$ cat src/rtl/menu_input_ctrl_if.sv
// menu_input_ctrl_if: joystick/button inputs and pause-menu outputs of the menu input controller
interface menu_input_ctrl_if;
    logic btn_raw;
    logic up_raw;
    logic down_raw;
    logic menu_active;
    logic enter;
    logic value;
    logic btn_level;

    modport master (
        output btn_raw, up_raw, down_raw, menu_active,
        input  enter, value, btn_level
    );

    modport slave (
        input  btn_raw, up_raw, down_raw, menu_active,
        output enter, value, btn_level
    );
endinterface

$ cat src/rtl/menu_input_ctrl.sv
// menu_input_ctrl: synchronizes and debounces button/joystick inputs, drives enter pulse and pause-menu selection
module menu_input_ctrl #(
    parameter logic [15:0] DEBOUNCE_CYCLES = 16'd50000,
    parameter int          CNT_W           = 16
) (
    input logic             clock,
    input logic             reset,
    menu_input_ctrl_if.slave bus
);
    typedef enum logic [1:0] {IDLE, PRESS_WAIT, PRESSED, RELEASE_WAIT} db_state_t;

    localparam logic [CNT_W-1:0] LAST = CNT_W'(DEBOUNCE_CYCLES - 16'd1);

    logic [2:0] raw;
    logic [2:0] sync1;
    logic [2:0] sync2;
    logic [2:0] rise;
    logic       btn_lvl_n;
    logic       prev_ma;
    logic       ma_rise;
    logic       enter_q;
    logic       value_q;
    logic       value_n;
    logic       level_q;

    // bit 0 = button, bit 1 = up, bit 2 = down
    assign raw = {bus.down_raw, bus.up_raw, bus.btn_raw};

    // two-flop synchronizer for each raw contact
    always_ff @(posedge clock or posedge reset) begin
        if (reset) begin
            sync1 <= '0;
            sync2 <= '0;
        end else begin
            sync1 <= raw;
            sync2 <= sync1;
        end
    end

    for (genvar d = 0; d < 3; d++) begin : g_db
        db_state_t        st;
        db_state_t        st_n;
        logic [CNT_W-1:0] cnt;
        logic [CNT_W-1:0] cnt_n;
        logic [CNT_W-1:0] cnt_inc;
        logic             in;
        logic             at_last;
        logic             rise_i;

        assign in      = sync2[d];
        assign at_last = cnt == LAST;
        assign cnt_inc = (&cnt) ? cnt : cnt + 1'b1;

        // debouncer state and stability counter
        always_ff @(posedge clock or posedge reset) begin
            if (reset) begin
                st  <= IDLE;
                cnt <= '0;
            end else begin
                st  <= st_n;
                cnt <= cnt_n;
            end
        end

        // a level change is accepted only after the input stays stable through a full count
        always_comb begin
            st_n   = st;
            cnt_n  = cnt;
            rise_i = 1'b0;
            case (st)
                IDLE: if (in) begin
                    st_n  = PRESS_WAIT;
                    cnt_n = '0;
                end
                PRESS_WAIT: if (!in) st_n = IDLE;
                    else if (at_last) begin
                        st_n   = PRESSED;
                        rise_i = 1'b1;
                    end else cnt_n = cnt_inc;
                PRESSED: if (!in) begin
                    st_n  = RELEASE_WAIT;
                    cnt_n = '0;
                end
                RELEASE_WAIT: if (in) st_n = PRESSED;
                    else if (at_last) st_n = IDLE;
                    else cnt_n = cnt_inc;
                default: st_n = IDLE;
            endcase
        end

        assign rise[d] = rise_i;

        if (d == 0) begin : g_lvl
            assign btn_lvl_n = (st_n == PRESSED) || (st_n == RELEASE_WAIT);
        end
    end

    assign ma_rise = bus.menu_active & ~prev_ma;

    // menu entry forces Continue; a lone up/down event while the menu is shown selects
    always_comb begin
        value_n = ma_rise                                     ? 1'b0 :
                  (bus.menu_active && rise[1] && !rise[2])    ? 1'b0 :
                  (bus.menu_active && rise[2] && !rise[1])    ? 1'b1 :
                                                                value_q;
    end

    // enter and value are registered on the same edge so the consumer sees a consistent pair
    always_ff @(posedge clock or posedge reset) begin
        if (reset) begin
            prev_ma <= 1'b0;
            enter_q <= 1'b0;
            value_q <= 1'b0;
            level_q <= 1'b0;
        end else begin
            prev_ma <= bus.menu_active;
            enter_q <= rise[0];
            value_q <= value_n;
            level_q <= btn_lvl_n;
        end
    end

    assign bus.enter     = enter_q;
    assign bus.value     = value_q;
    assign bus.btn_level = level_q;
endmodule
$ cat src/flat_wrapper.sv
// flat-port wrapper written by rule: the top's interface ports become plain ports
module menu_input_ctrl_flat 
#(
    parameter logic [15:0] DEBOUNCE_CYCLES = 16'd50000,
    parameter int          CNT_W           = 16
)
  (clock, reset, bus_btn_raw, bus_up_raw, bus_down_raw, bus_menu_active, bus_enter, bus_value, bus_btn_level);
  menu_input_ctrl_if bus_i ();
  input logic clock;
  input logic reset;
  input wire logic [$bits(bus_i.btn_raw)-1:0] bus_btn_raw;
  input wire logic [$bits(bus_i.up_raw)-1:0] bus_up_raw;
  input wire logic [$bits(bus_i.down_raw)-1:0] bus_down_raw;
  input wire logic [$bits(bus_i.menu_active)-1:0] bus_menu_active;
  output wire logic [$bits(bus_i.enter)-1:0] bus_enter;
  output wire logic [$bits(bus_i.value)-1:0] bus_value;
  output wire logic [$bits(bus_i.btn_level)-1:0] bus_btn_level;
  assign bus_i.btn_raw = bus_btn_raw;
  assign bus_i.up_raw = bus_up_raw;
  assign bus_i.down_raw = bus_down_raw;
  assign bus_i.menu_active = bus_menu_active;
  assign bus_enter = bus_i.enter;
  assign bus_value = bus_i.value;
  assign bus_btn_level = bus_i.btn_level;
  menu_input_ctrl #(.DEBOUNCE_CYCLES(DEBOUNCE_CYCLES), .CNT_W(CNT_W)) u_core (.clock(clock), .reset(reset), .bus(bus_i));
endmodule
$ cat config.mk
export PLATFORM = asap7
export DESIGN_NAME = menu_input_ctrl_flat
export DESIGN_NICKNAME = d
export VERILOG_FILES = /design/src/rtl/menu_input_ctrl_if.sv /design/src/rtl/menu_input_ctrl.sv /design/src/flat_wrapper.sv
export SDC_FILE = /design/constraint.sdc
export NUM_CORES = 1
export LEC_CHECK = 0
export ABC_AREA = 1
export BUFFER_PORTS_ARGS = -buffer_cell BUFx3_ASAP7_75t_R
export CELL_PAD_IN_SITES_DETAIL_PLACEMENT = 1
export CELL_PAD_IN_SITES_GLOBAL_PLACEMENT = 1
export CORE_AREA = 3 3 14.5 14.7
export CORNER = BC
export CTS_BUF_LIST = BUFx8_ASAP7_75t_R
export DETAILED_ROUTE_END_ITERATION = 8
export DIE_AREA = 0 0 17.5 17.7
export PLACE_DENSITY_LB_ADDON = 0.1
export SYNTH_ARGS = -nofsm -noshare
export SYNTH_HDL_FRONTEND = slang
export SYNTH_SLANG_ARGS = --single-unit
$ cat constraint.sdc
# times in ps, capacitances in fF
create_clock -name clock -period 275 [get_ports clock]
set_input_delay 68.75 -clock clock [delete_from_list [all_inputs] [get_ports clock]]
set_output_delay 68.75 -clock clock [all_outputs]
set_load 1 [all_outputs]
$ cat asap7_excerpts/config.mk
# From asap7/config.mk (excerpt)
# The design's config.mk overrides what is set with ?=.
export DONT_USE_CELLS          = *x1p*_ASAP7* *xp*_ASAP7*
export DONT_USE_CELLS          += SDF* ICG*
export PLACE_DENSITY ?= 0.60
export MIN_ROUTING_LAYER       ?= M2
export MIN_CLK_ROUTING_LAYER   ?= M4
export MAX_ROUTING_LAYER       ?= M7
$ cat asap7_excerpts/tech.lef
# From asap7/lef/asap7_tech_1x_201209.lef (excerpt)
LAYER M2
  TYPE ROUTING ;
  DIRECTION HORIZONTAL ;
  WIDTH 0.018 ;
  PITCH 0.045 0.036 ;
END M2
LAYER M3
  TYPE ROUTING ;
  DIRECTION VERTICAL ;
  PITCH 0.036 ;
  WIDTH 0.018 ;
END M3
LAYER M4
  TYPE ROUTING ;
  DIRECTION HORIZONTAL ;
  PITCH 0.048 ;
  WIDTH 0.024 ;
END M4
LAYER M5
  TYPE ROUTING ;
  DIRECTION VERTICAL ;
  PITCH 0.048 ;
  WIDTH 0.024 ;
END M5
LAYER M6
  TYPE ROUTING ;
  DIRECTION HORIZONTAL ;
  PITCH 0.064 ;
  WIDTH 0.032 ;
END M6
LAYER M7
  TYPE ROUTING ;
  DIRECTION VERTICAL ;
  PITCH 0.064 ;
  WIDTH 0.032 ;
  TYPE ROUTING ;
  DIRECTION VERTICAL ;
END M7
# From asap7/lef/asap7sc7p5t_28_R_1x_220121a.lef (excerpt)
SITE asap7sc7p5t
  CLASS CORE ;
  SIZE 0.054 BY 0.270 ;
END asap7sc7p5t
$ cat asap7_excerpts/setRC.tcl
# From asap7/setRC.tcl (excerpt)
# Resistance in kohm and capacitance in fF, per um of wire. Final timing uses extracted values instead.
set_layer_rc -layer M2 -resistance 4.62311E-02 -capacitance 1.84542E-01
set_layer_rc -layer M3 -resistance 3.63251E-02 -capacitance 1.53955E-01
set_layer_rc -layer M4 -resistance 2.03083E-02 -capacitance 1.89434E-01
set_layer_rc -layer M5 -resistance 1.93005E-02 -capacitance 1.71593E-01
set_layer_rc -layer M6 -resistance 1.18619E-02 -capacitance 1.76146E-01
set_layer_rc -layer M7 -resistance 1.25311E-02 -capacitance 1.47030E-01
set_wire_rc -signal -resistance 3.23151E-02 -capacitance 1.73323E-01
set_wire_rc -clock -resistance 5.13971E-02 -capacitance 1.44549E-01
$ cat asap7_excerpts/cells.lib
/* An excerpt, not the whole library; the values are those that the flow read. It holds, for a
   selection of cell families, the type with the most total area after synthesis. It also covers
   part of the worst setup path after layout. Delay tables are given for some arcs of that path.
   Units and nominal conditions, the same in each file, are given once. Everything else is left out.
   */
/* asap7/lib/NLDM/asap7sc7p5t_OA_RVT_FF_nldm_211120.lib.gz */
library (asap7sc7p5t_OA_RVT_FF_nldm_211120) {
  delay_model : table_lookup;
  capacitive_load_unit (1,ff);
  leakage_power_unit : "1pW";
  time_unit : "1ps";
  voltage_unit : "1V";
  nom_temperature : 0;
  nom_voltage : 0.77;
  operating_conditions (PVT_0P77V_0C) {
    process : 1;
    temperature : 0;
    voltage : 0.77;
  }
  cell (OAI21x1_ASAP7_75t_R) {
    area : 0.11664;
    leakage_power () {
      value : 91.5746;
    }
    pin (Y) {
      direction : output;
      function : "(!A1 * !A2) + (!B)";
    }
    pin (A1) {
      direction : input;
      capacitance : 1.23921;
    }
    pin (A2) {
      direction : input;
      capacitance : 1.07892;
    }
    pin (B) {
      direction : input;
      capacitance : 1.37889;
    }
  }
}
/* asap7/lib/NLDM/asap7sc7p5t_SIMPLE_RVT_FF_nldm_211120.lib.gz */
library (asap7sc7p5t_SIMPLE_RVT_FF_nldm_250407) {
  lu_table_template (delay_template_7x7) {
    variable_1 : input_net_transition;
    variable_2 : total_output_net_capacitance;
  }
  cell (NAND2x1_ASAP7_75t_R) {
    area : 0.08748;
    cell_leakage_power : 73.0228;
    leakage_power () {
      value : 73.0228;
    }
    pin (Y) {
      direction : output;
      function : "(!A) + (!B)";
    }
    pin (A) {
      direction : input;
      capacitance : 1.07898;
    }
    pin (B) {
      direction : input;
      capacitance : 1.08055;
    }
  }
  cell (NOR2x1_ASAP7_75t_R) {
    area : 0.08748;
    cell_leakage_power : 45.8729;
    leakage_power () {
      value : 45.8729;
    }
    pin (Y) {
      direction : output;
      function : "(!A * !B)";
    }
    pin (A) {
      direction : input;
      capacitance : 1.08944;
    }
    pin (B) {
      direction : input;
      capacitance : 1.10419;
    }
  }
  cell (NOR2x2_ASAP7_75t_R) {
    area : 0.1458;
    pin (Y) {
      direction : output;
      function : "(!A * !B)";
      timing () {
        related_pin : "B";
        timing_sense : negative_unate;
        timing_type : combinational;
        cell_rise (delay_template_7x7) {
          index_1 ("5, 10, 20, 40, 80, 160, 320");
          index_2 ("1.44, 2.88, 5.76, 11.52, 23.04, 46.08, 92.16");
          values ( \
            "6.09016, 8.06951, 11.8775, 19.3542, 34.1921, 63.8194, 123.039", \
            "7.48035, 9.57951, 13.4041, 20.9057, 35.7729, 65.4195, 124.63", \
            "9.25752, 12.0381, 16.54, 24.08, 38.9748, 68.6449, 127.871", \
            "11.6423, 15.2468, 21.14, 30.3126, 45.4381, 75.0007, 134.34", \
            "14.76, 19.5049, 27.2185, 39.2934, 57.8292, 88.1072, 147.358", \
            "18.9692, 25.131, 35.1373, 51.0353, 75.4672, 112.901, 173.518", \
            "24.5708, 32.5985, 45.5831, 66.4232, 98.5469, 147.987, 223.113" \
          );
        }
      }
    }
    pin (A) {
      direction : input;
      capacitance : 2.10831;
    }
    pin (B) {
      direction : input;
      capacitance : 2.22658;
    }
  }
}
/* asap7/lib/NLDM/asap7sc7p5t_SEQ_RVT_FF_nldm_220123.lib */
library (asap7sc7p5t_SEQ_RVT_FF_nldm_220123) {
  lu_table_template (delay_template_7x7) {
    variable_1 : input_net_transition;
    variable_2 : total_output_net_capacitance;
  }
  cell (DFFASRHQNx1_ASAP7_75t_R) {
    area : 0.37908;
    leakage_power () {
      value : 190.671;
    }
    pin (QN) {
      direction : output;
      function : "IQN";
      timing () {
        related_pin : "CLK";
        timing_sense : non_unate;
        timing_type : rising_edge;
        cell_rise (delay_template_7x7) {
          index_1 ("5, 10, 20, 40, 80, 160, 320");
          index_2 ("0.72, 1.44, 2.88, 5.76, 11.52, 23.04, 46.08");
          values ( \
            "36.9439, 40.4758, 46.3054, 55.9834, 72.4464, 103.23, 163.707", \
            "38.459, 42.001, 47.8334, 57.5094, 74.0094, 104.727, 165.441", \
            "41.1668, 44.7092, 50.5411, 60.2201, 76.7139, 107.432, 168.159", \
            "45.1073, 48.6359, 54.4694, 64.1477, 80.6348, 111.372, 172.001", \
            "50.24, 53.786, 59.6159, 69.2883, 85.7843, 116.456, 177.253", \
            "56.9003, 60.432, 66.263, 75.9417, 92.3965, 123.158, 183.723", \
            "64.9872, 68.507, 74.3301, 83.9773, 100.474, 131.281, 191.669" \
          );
        }
      }
    }
    pin (CLK) {
      direction : input;
      capacitance : 0.503152;
    }
    pin (D) {
      direction : input;
      capacitance : 0.623429;
    }
    pin (RESETN) {
      direction : input;
      capacitance : 0.802909;
    }
    pin (SETN) {
      direction : input;
      capacitance : 1.16446;
    }
    ff (IQN,IQNN) {
      clear : "!SETN";
      clocked_on : "CLK";
      next_state : "!D";
      preset : "!RESETN";
    }
  }
}
## After elaboration in Yosys (flattened, before gate mapping)

Index checks and enable logic that the tools add are counted.

| storage, ports and cells | value |
|---|---|
| bits in registers | 64 |
| bits in latches | 0 |
| RAM bits | 0 |
| memory bits (read-only) | 0 |
| bits of input ports | 6 |
| output and inout bits | 3 |
| word-level logic and storage cells | 120 |
| memories | 0 |

| operators by class | value |
|---|---|
| add/sub/neg operators | 3 |
| $mul | 0 |
| div/mod/pow operators | 0 |
| order comparisons | 0 |
| equal/unequal tests | 30 |
| shifts and indexed selects | 0 |
| multiplexer cells | 54 |
| bitwise logic cells | 2 |
| reductions and logical operators | 19 |

Operators by type and width:

| operator | number |
|---|---|
| 16-bit two-way mux | 18 |
| 16-bit case mux with 4 select lines | 3 |
| 16-bit by 1-bit adder with 16-bit output, second input constant | 3 |
| 16-bit equality test, second input constant | 3 |
| 16-bit AND reduction | 3 |
| 2-bit two-way mux | 18 |
| 2-bit case mux with 4 select lines | 3 |
| 4-bit AND reduction | 5 |
| 2-bit equality test, second input constant | 8 |
| 1-bit two-way mux | 12 |
| 2-bit by 1-bit inequality test with 1-bit output, second input constant | 6 |
| 2-bit inequality test, second input constant | 6 |
| 2-bit by 1-bit equality test with 1-bit output, second input constant | 3 |
| 2-bit logical NOT | 3 |
| 3-bit by 1-bit inequality test with 1-bit output, second input constant | 2 |
| 3-bit inequality test, second input constant | 2 |
| 1-bit logical AND | 4 |
| 3-bit nonzero test | 1 |
| 1-bit logical NOT | 2 |
| 1-bit bitwise AND | 1 |
| 1-bit logical OR | 1 |
| 1-bit NOT | 1 |

## Logic depth before layout (Yosys ltp)

| depth | value |
|---|---|
| depth in word-level cells | 9 |
| depth in mapped cells | 12 |
| gate-level depth less buffers | 9 |

## Worst setup path after synthesis

Ideal clock, no wire load.

| timing | value |
|---|---|
| kind | register to register |
| start | reg u_core.g_db[1].cnt[1] |
| end | reg u_core.g_db[1].cnt[1] |
| library setup time | 15.5 ps |
| data arrival time | 218.6 ps |
| required time | 259.5 ps |
| path slack | 40.9 ps |
| cell stages (with the launch flop) | 10 |
| path buffers | 1 |
| clock period less this slack | 234.1 ps |
| path through | DFFASRHQNx1 -> NOR2x2 -> NAND2x2 -> NOR2x2 -> NAND3x2 -> OAI21x1 -> NAND2x2 -> BUFx6f -> NAND2x1 -> OAI21x1 |

| on the way | value |
|---|---|
| longest elaborated chain between the ends | 5 |
| elaborated cells on any way between the ends | 8 |
| classes of those cells | add/sub: 1; eq/ne: 1; mux: 5; reduce/logical: 1 |

RTL lines:

| what | RTL line | source |
|---|---|---|
| start: declaration | menu_input_ctrl.sv:43 | `logic [CNT_W-1:0] cnt;` |
| start signal: assignment | menu_input_ctrl.sv:61 | `cnt <= cnt_n;` |
| 16-bit by 1-bit adder with 16-bit output or 16-bit AND reduction (tied branches) | menu_input_ctrl.sv:52 | `assign cnt_inc = (&cnt) ? cnt : cnt + 1'b1;` |
| 16-bit two-way mux | menu_input_ctrl.sv:52 |  |
| 16-bit two-way mux (*) | menu_input_ctrl.sv:76, menu_input_ctrl.sv:85 |  |
| 16-bit two-way mux, on equally long branches | menu_input_ctrl.sv:84, menu_input_ctrl.sv:75 |  |
| 16-bit case mux with 4 select lines (*) | menu_input_ctrl.sv:70 | `case (st)` |

Every way passes the cells marked *; elsewhere a longest branch is shown, timed or not. The select of a mux whose other input is x is not followed.
A chain may end at the register's enable or synchronous reset.

## Worst setup path after layout

| timing | value |
|---|---|
| start | reg u_core.g_db[0].cnt[0] |
| end | reg u_core.g_db[0].cnt[11] |

| on the way | value |
|---|---|
| longest elaborated chain between the ends | 5 |
| elaborated cells on any way between the ends | 8 |
| classes of those cells | add/sub: 1; eq/ne: 1; mux: 5; reduce/logical: 1 |

RTL lines:

| what | RTL line |
|---|---|
| start: declaration | menu_input_ctrl.sv:43 |
| start signal: assignment | menu_input_ctrl.sv:61 |
| 16-bit by 1-bit adder with 16-bit output or 16-bit AND reduction (tied branches) | menu_input_ctrl.sv:52 |
| 16-bit two-way mux | menu_input_ctrl.sv:52 |
| 16-bit two-way mux (*) | menu_input_ctrl.sv:76, menu_input_ctrl.sv:85 |
| 16-bit two-way mux, on equally long branches | menu_input_ctrl.sv:84, menu_input_ctrl.sv:75 |
| 16-bit case mux with 4 select lines (*) | menu_input_ctrl.sv:70 |

Marked as above.

## Use of the excerpt's cells after synthesis

Instances and area:

| cell | number | total area (um^2) |
|---|---|---|
| DFFASRHQNx1 | 63 | 23.882 |
| NAND2x1 | 94 | 8.223 |
| NOR2x1 | 76 | 6.648 |
| OAI21x1 | 54 | 6.299 |
| NOR2x2 | 6 | 0.875 |
| types not in the excerpt (25) | 222 | 21.316 |
| total | 515 | 67.243 |

## Slew, load and delay along the final worst setup path

Extracted parasitics: loads include the wires, and delays are computed at the effective capacitance, not at the whole load.

| launch | value |
|---|---|
| kind | register to register |
| clock arrival at the launching flip-flop | 39.6 ps |

Arc by arc:

| cell | timing arc | transitions | input wire delay (ps) | input slew (ps) | fanout | output load (fF) | arc delay (ps) | arrival at the output (ps) |
|---|---|---|---|---|---|---|---|---|
| DFFASRHQNx1 | CLK->QN | rise->rise | 0.0 | 10.7 | 4 | 4.75 | 54.1 | 93.7 |
| NOR2x2 | A->Y | rise->fall | 0.4 | 39.8 | 4 | 4.90 | 20.1 | 114.1 |
| NAND2x2 | B->Y | fall->rise | 0.5 | 24.0 | 5 | 6.67 | 19.5 | 134.1 |
| NOR2x2 | A->Y | rise->fall | 0.8 | 27.6 | 6 | 8.12 | 21.4 | 156.3 |
| NAND3x1 | A->Y | fall->rise | 1.0 | 29.1 | 3 | 5.72 | 28.9 | 186.2 |
| NOR3x2 | A->Y | rise->fall | 0.4 | 44.5 | 7 | 10.06 | 28.2 | 214.8 |
| NOR2x2 | B->Y | fall->rise | 0.7 | 37.7 | 10 | 13.30 | 30.1 | 245.6 |
| NAND2x1 | B->Y | rise->fall | 5.2 | 51.7 | 1 | 1.11 | 11.3 | 262.1 |
| NAND2x1 | B->Y | fall->rise | 0.1 | 15.8 | 1 | 0.68 | 8.9 | 271.1 |

| at the end point | value |
|---|---|
| data arrival time | 271.2 ps |
| required time | 301.2 ps |
| path slack | 30.0 ps |

==> run summary <==
Clk_skew: 2.309 ps
Vias per cell: 6.211
Die Wd: 17.50 um
# Post-CTS Setup Buffers: 0
Clock group share of total power: 35.8%
Initial core utilization: 51.80%
FMAX: 4082 MHz
Die Ht: 17.70 um
Register bit total from synthesis: 63
Hold Buf Count CTS: 0
Drt wl/cell: 1.689 um
Slowest Stage Delay on Critical Path: 54 ps
Final wirelength: 1.150 mm
Sum of negative setup slack: 0 ps
Total number of vias: 4,230
Placer Congestion: 0.5235
Max-cap violation count: 0
Max VDD drop: 3743 uV
Reg2reg end: u_core.g_db[0].cnt[11]
Site row count: 42
DRT iter0 DRCs: 64
WHS Endpoint: u_core.sync1[1]
Syn avg cell area: 0.1306 um2
CP max stage cell: DFFASRHQNx1
CTS root buf: BUFx8
Slew headroom: 66.53%
I/O pin cnt: 9
First-pass detailed-route iteration total: 4
Switching Fraction: 40.35%
RSZ-0062 raised after global routing: no
CP delay by family, top: simple AND/OR/NAND/NOR gates
WS Path Type: reg -> reg
RR Startpoint: u_core.g_db[0].cnt[0]
Post-Syn Area: 67.24 um2
Required @ worst endpoint: 301 ps
Seq pwr share: 32.1%
Final Max Tran Viols: 0
Full die area: 309.8 um2
Core area: 129.8 um2
Most frequent cell on the critical path: NOR2x2
Worst R2R Setup Slack: 30 ps
H-tree Lvls: 3
Crit end category: register
Total CTS buffers: 9
Clock buffer depth: 2
Seq/Total Area, Yosys: 35.52%
Resize count post-CTS: 0
Number of global-route vias before repair: 4,304
DRC errors left: 0
Area grow syn2layout: 11.21%
Port bufs: 8
Mapped Cells: 515
Power density over the cells: 11,370 nW/um2
HP Class: in -> reg
Clock latency on the worst-skew pair: 40 ps
Crit Path Max Fanout: 10
Final net count: 598
First-pass GRT wire length: 1.978 mm
WHS: 26.29 ps
CTS Sinks: 63
NetSw: 0.3432 mW
Setup-failing EPs final: 0
Crit-path cells: NOR2x2 -> NAND2x2 -> NOR2x2 -> NAND3x1 -> NOR3x2 -> NOR2x2 -> NAND2x1 -> NAND2x1
Netlist cell types: 30
Detail Route Antenna Nets: 0
CP Launch Type: register
Int Power: 0.5072 mW
Synth warnings: 1
Critical hold path startpoint: bus_up_raw
Combinational fraction of design power: 32.1%
Gr usage total: 4.773%
Total congestion overflow: 0
Slew @ Worst Pin: 107.1 ps
Share of layout cells above drive strength 1: 16.58%
CTS clock-pin slew for the worst setup and hold paths: 11 ps
TritonCTS clock tree: built
LEAKAGE: 36.47 nW
Pin count of the biggest net entering global routing: 36
Antenna fix cells: 0
Final Hold Fails: 0
Outcome: complete, no violations
Worst Path Arrival: 271 ps
Reg2Reg Depth: 8
Post-DP HPWL: 879.3 um
Hold-critical path depth: 1
WP buf/inv: 0
Crit share post-route: 89.09%
Final worst path period need: 245.0 ps
## synthesized netlist by cell type, drive strengths merged
library cell	instances	area [um2]
NAND3	18	3.018
OR2	2	0.1750
BUF	17	1.750
NAND2	101	9.244
OR4	1	0.1021
OR3	2	0.1750
AND4	6	0.6124
INV	70	3.251
TIEHI	1	0.04374
AO21	17	1.487
XOR2	12	1.925
OA21	10	1.021
OAI21	54	6.299
NOR2	82	7.523
NOR3	9	1.575
DFFASRHQN	63	23.88
AND2	19	1.662
XNOR2	2	0.3208
AND3	7	0.6124
AOI21	22	2.566
## stage by stage
step	power, mW	util [%]	area (um2)	cells	setup slack [ps]
2_1_floorplan	0.5156	-	69.95	577	40.92
3_3_place_gp	0.5453	55.99	72.68	665	35.66
3_5_place_dp	0.5515	55.99	72.68	665	32.27
4_1_cts	0.8587	57.60	74.78	681	30.19
5_1_grt	0.8852	57.60	74.78	681	17.52
6_report	0.8504	57.60	74.78	681	30.00
## state kept, by name (all words and copies together) (netlist names)
name,cells
u_core.g_db.cnt,48
u_core.g_db.st,5
u_core.sync1,3
u_core.sync2,3
u_core.bus.btn_level,1
u_core.bus.enter,1
u_core.bus.value,1
u_core.prev_ma,1
## cell type report
cell class	count	area, um2
Fill cell	980	55.04
Multi-Input combinational cell	364	38.32
Sequential cell	63	23.88
Inverter	70	3.266
Tie cell	63	2.756
Tap cell	84	2.449
Timing Repair Buffer	21	2.012
Clock buffer	10	1.750
Clock inverter	6	0.3499
## cells in the final DEF, fill, tap and decap left out
| cell type | n |
|---|---|
| BUFx3 | 18 |
| NAND3x1 | 17 |
| OAI21x1 | 54 |
| BUFx8 | 10 |
| INVx1 | 68 |
| XNOR2x2 | 2 |
| AO21x1 | 17 |
| OR2x2 | 2 |
| AND2x2 | 19 |
| OR4x1 | 1 |
| AND3x1 | 7 |
| INVx8 | 1 |
| NAND2x2 | 7 |
| NOR3x2 | 1 |
| NOR2x1 | 76 |
| BUFx6f | 3 |
| NOR3x1 | 8 |
| DFFASRHQNx1 | 63 |
| XOR2x2 | 12 |
| AND4x1 | 6 |
| NOR2x2 | 6 |
| TIEHIx1 | 63 |
| OR3x1 | 2 |
| INVx3 | 1 |
| AOI21x1 | 22 |
| OA21x2 | 10 |
| INVx2 | 4 |
| NAND2x1 | 94 |
| INVx5 | 1 |
| NAND3x2 | 1 |
| INVx4 | 1 |
## per-layer routing
layer  vias to the layer above  wire, um  global-route usage [%]
M1                        1702         -                       -
M2                        2408       479                   10.72
M3                          98       598                   9.706
M4                          22        49                   1.169
M5                           0        23                   1.497
M6                           0         0                       0
M7                           -         0                       0
## cells by family after synthesis
kind of cell	after synthesis	synth area share, %
xor+xnor	14	3.339
flops	63	35.52
simple gates	247	36.73
other cells	1	0.06505
buf+inv	87	7.437
compound gates	103	16.91
## worst register-to-register path: cells and delay by family, from the launching register on
kind / cells / stage delay [ps]
AND/OR/NAND/NOR: 8 / 177
flip-flops: 1 / 54
## worst max path at each step
| stage | start | to | depth (start not counted) |
|---|---|---|---|
| after floorplan | u_core.g_db[1].cnt[1] | u_core.g_db[1].cnt[1] | 9 |
| after global placement | u_core.g_db[0].cnt[0] | u_core.g_db[0].cnt[2] | 8 |
| after detailed placement | u_core.g_db[0].cnt[0] | u_core.g_db[0].cnt[5] | 8 |
| after CTS | u_core.g_db[1].cnt[1] | u_core.g_db[1].cnt[9] | 9 |
| after global routing | u_core.g_db[0].cnt[0] | u_core.g_db[0].cnt[2] | 8 |
| final | u_core.g_db[0].cnt[0] | u_core.g_db[0].cnt[11] | 8 |
## power by group through the flow
| stage | combinational [mW] | clock [mW] | sequential [mW] |
|---|---|---|---|
| after floorplan | 0.240 | 0 | 0.276 |
| after global placement | 0.269 | 0 | 0.276 |
| after detailed placement | 0.274 | 0 | 0.278 |
| after CTS | 0.275 | 0.311 | 0.273 |
| after global routing | 0.286 | 0.325 | 0.274 |
| final | 0.273 | 0.304 | 0.273 |
Note: power is estimated with default switching activity, not from simulation.
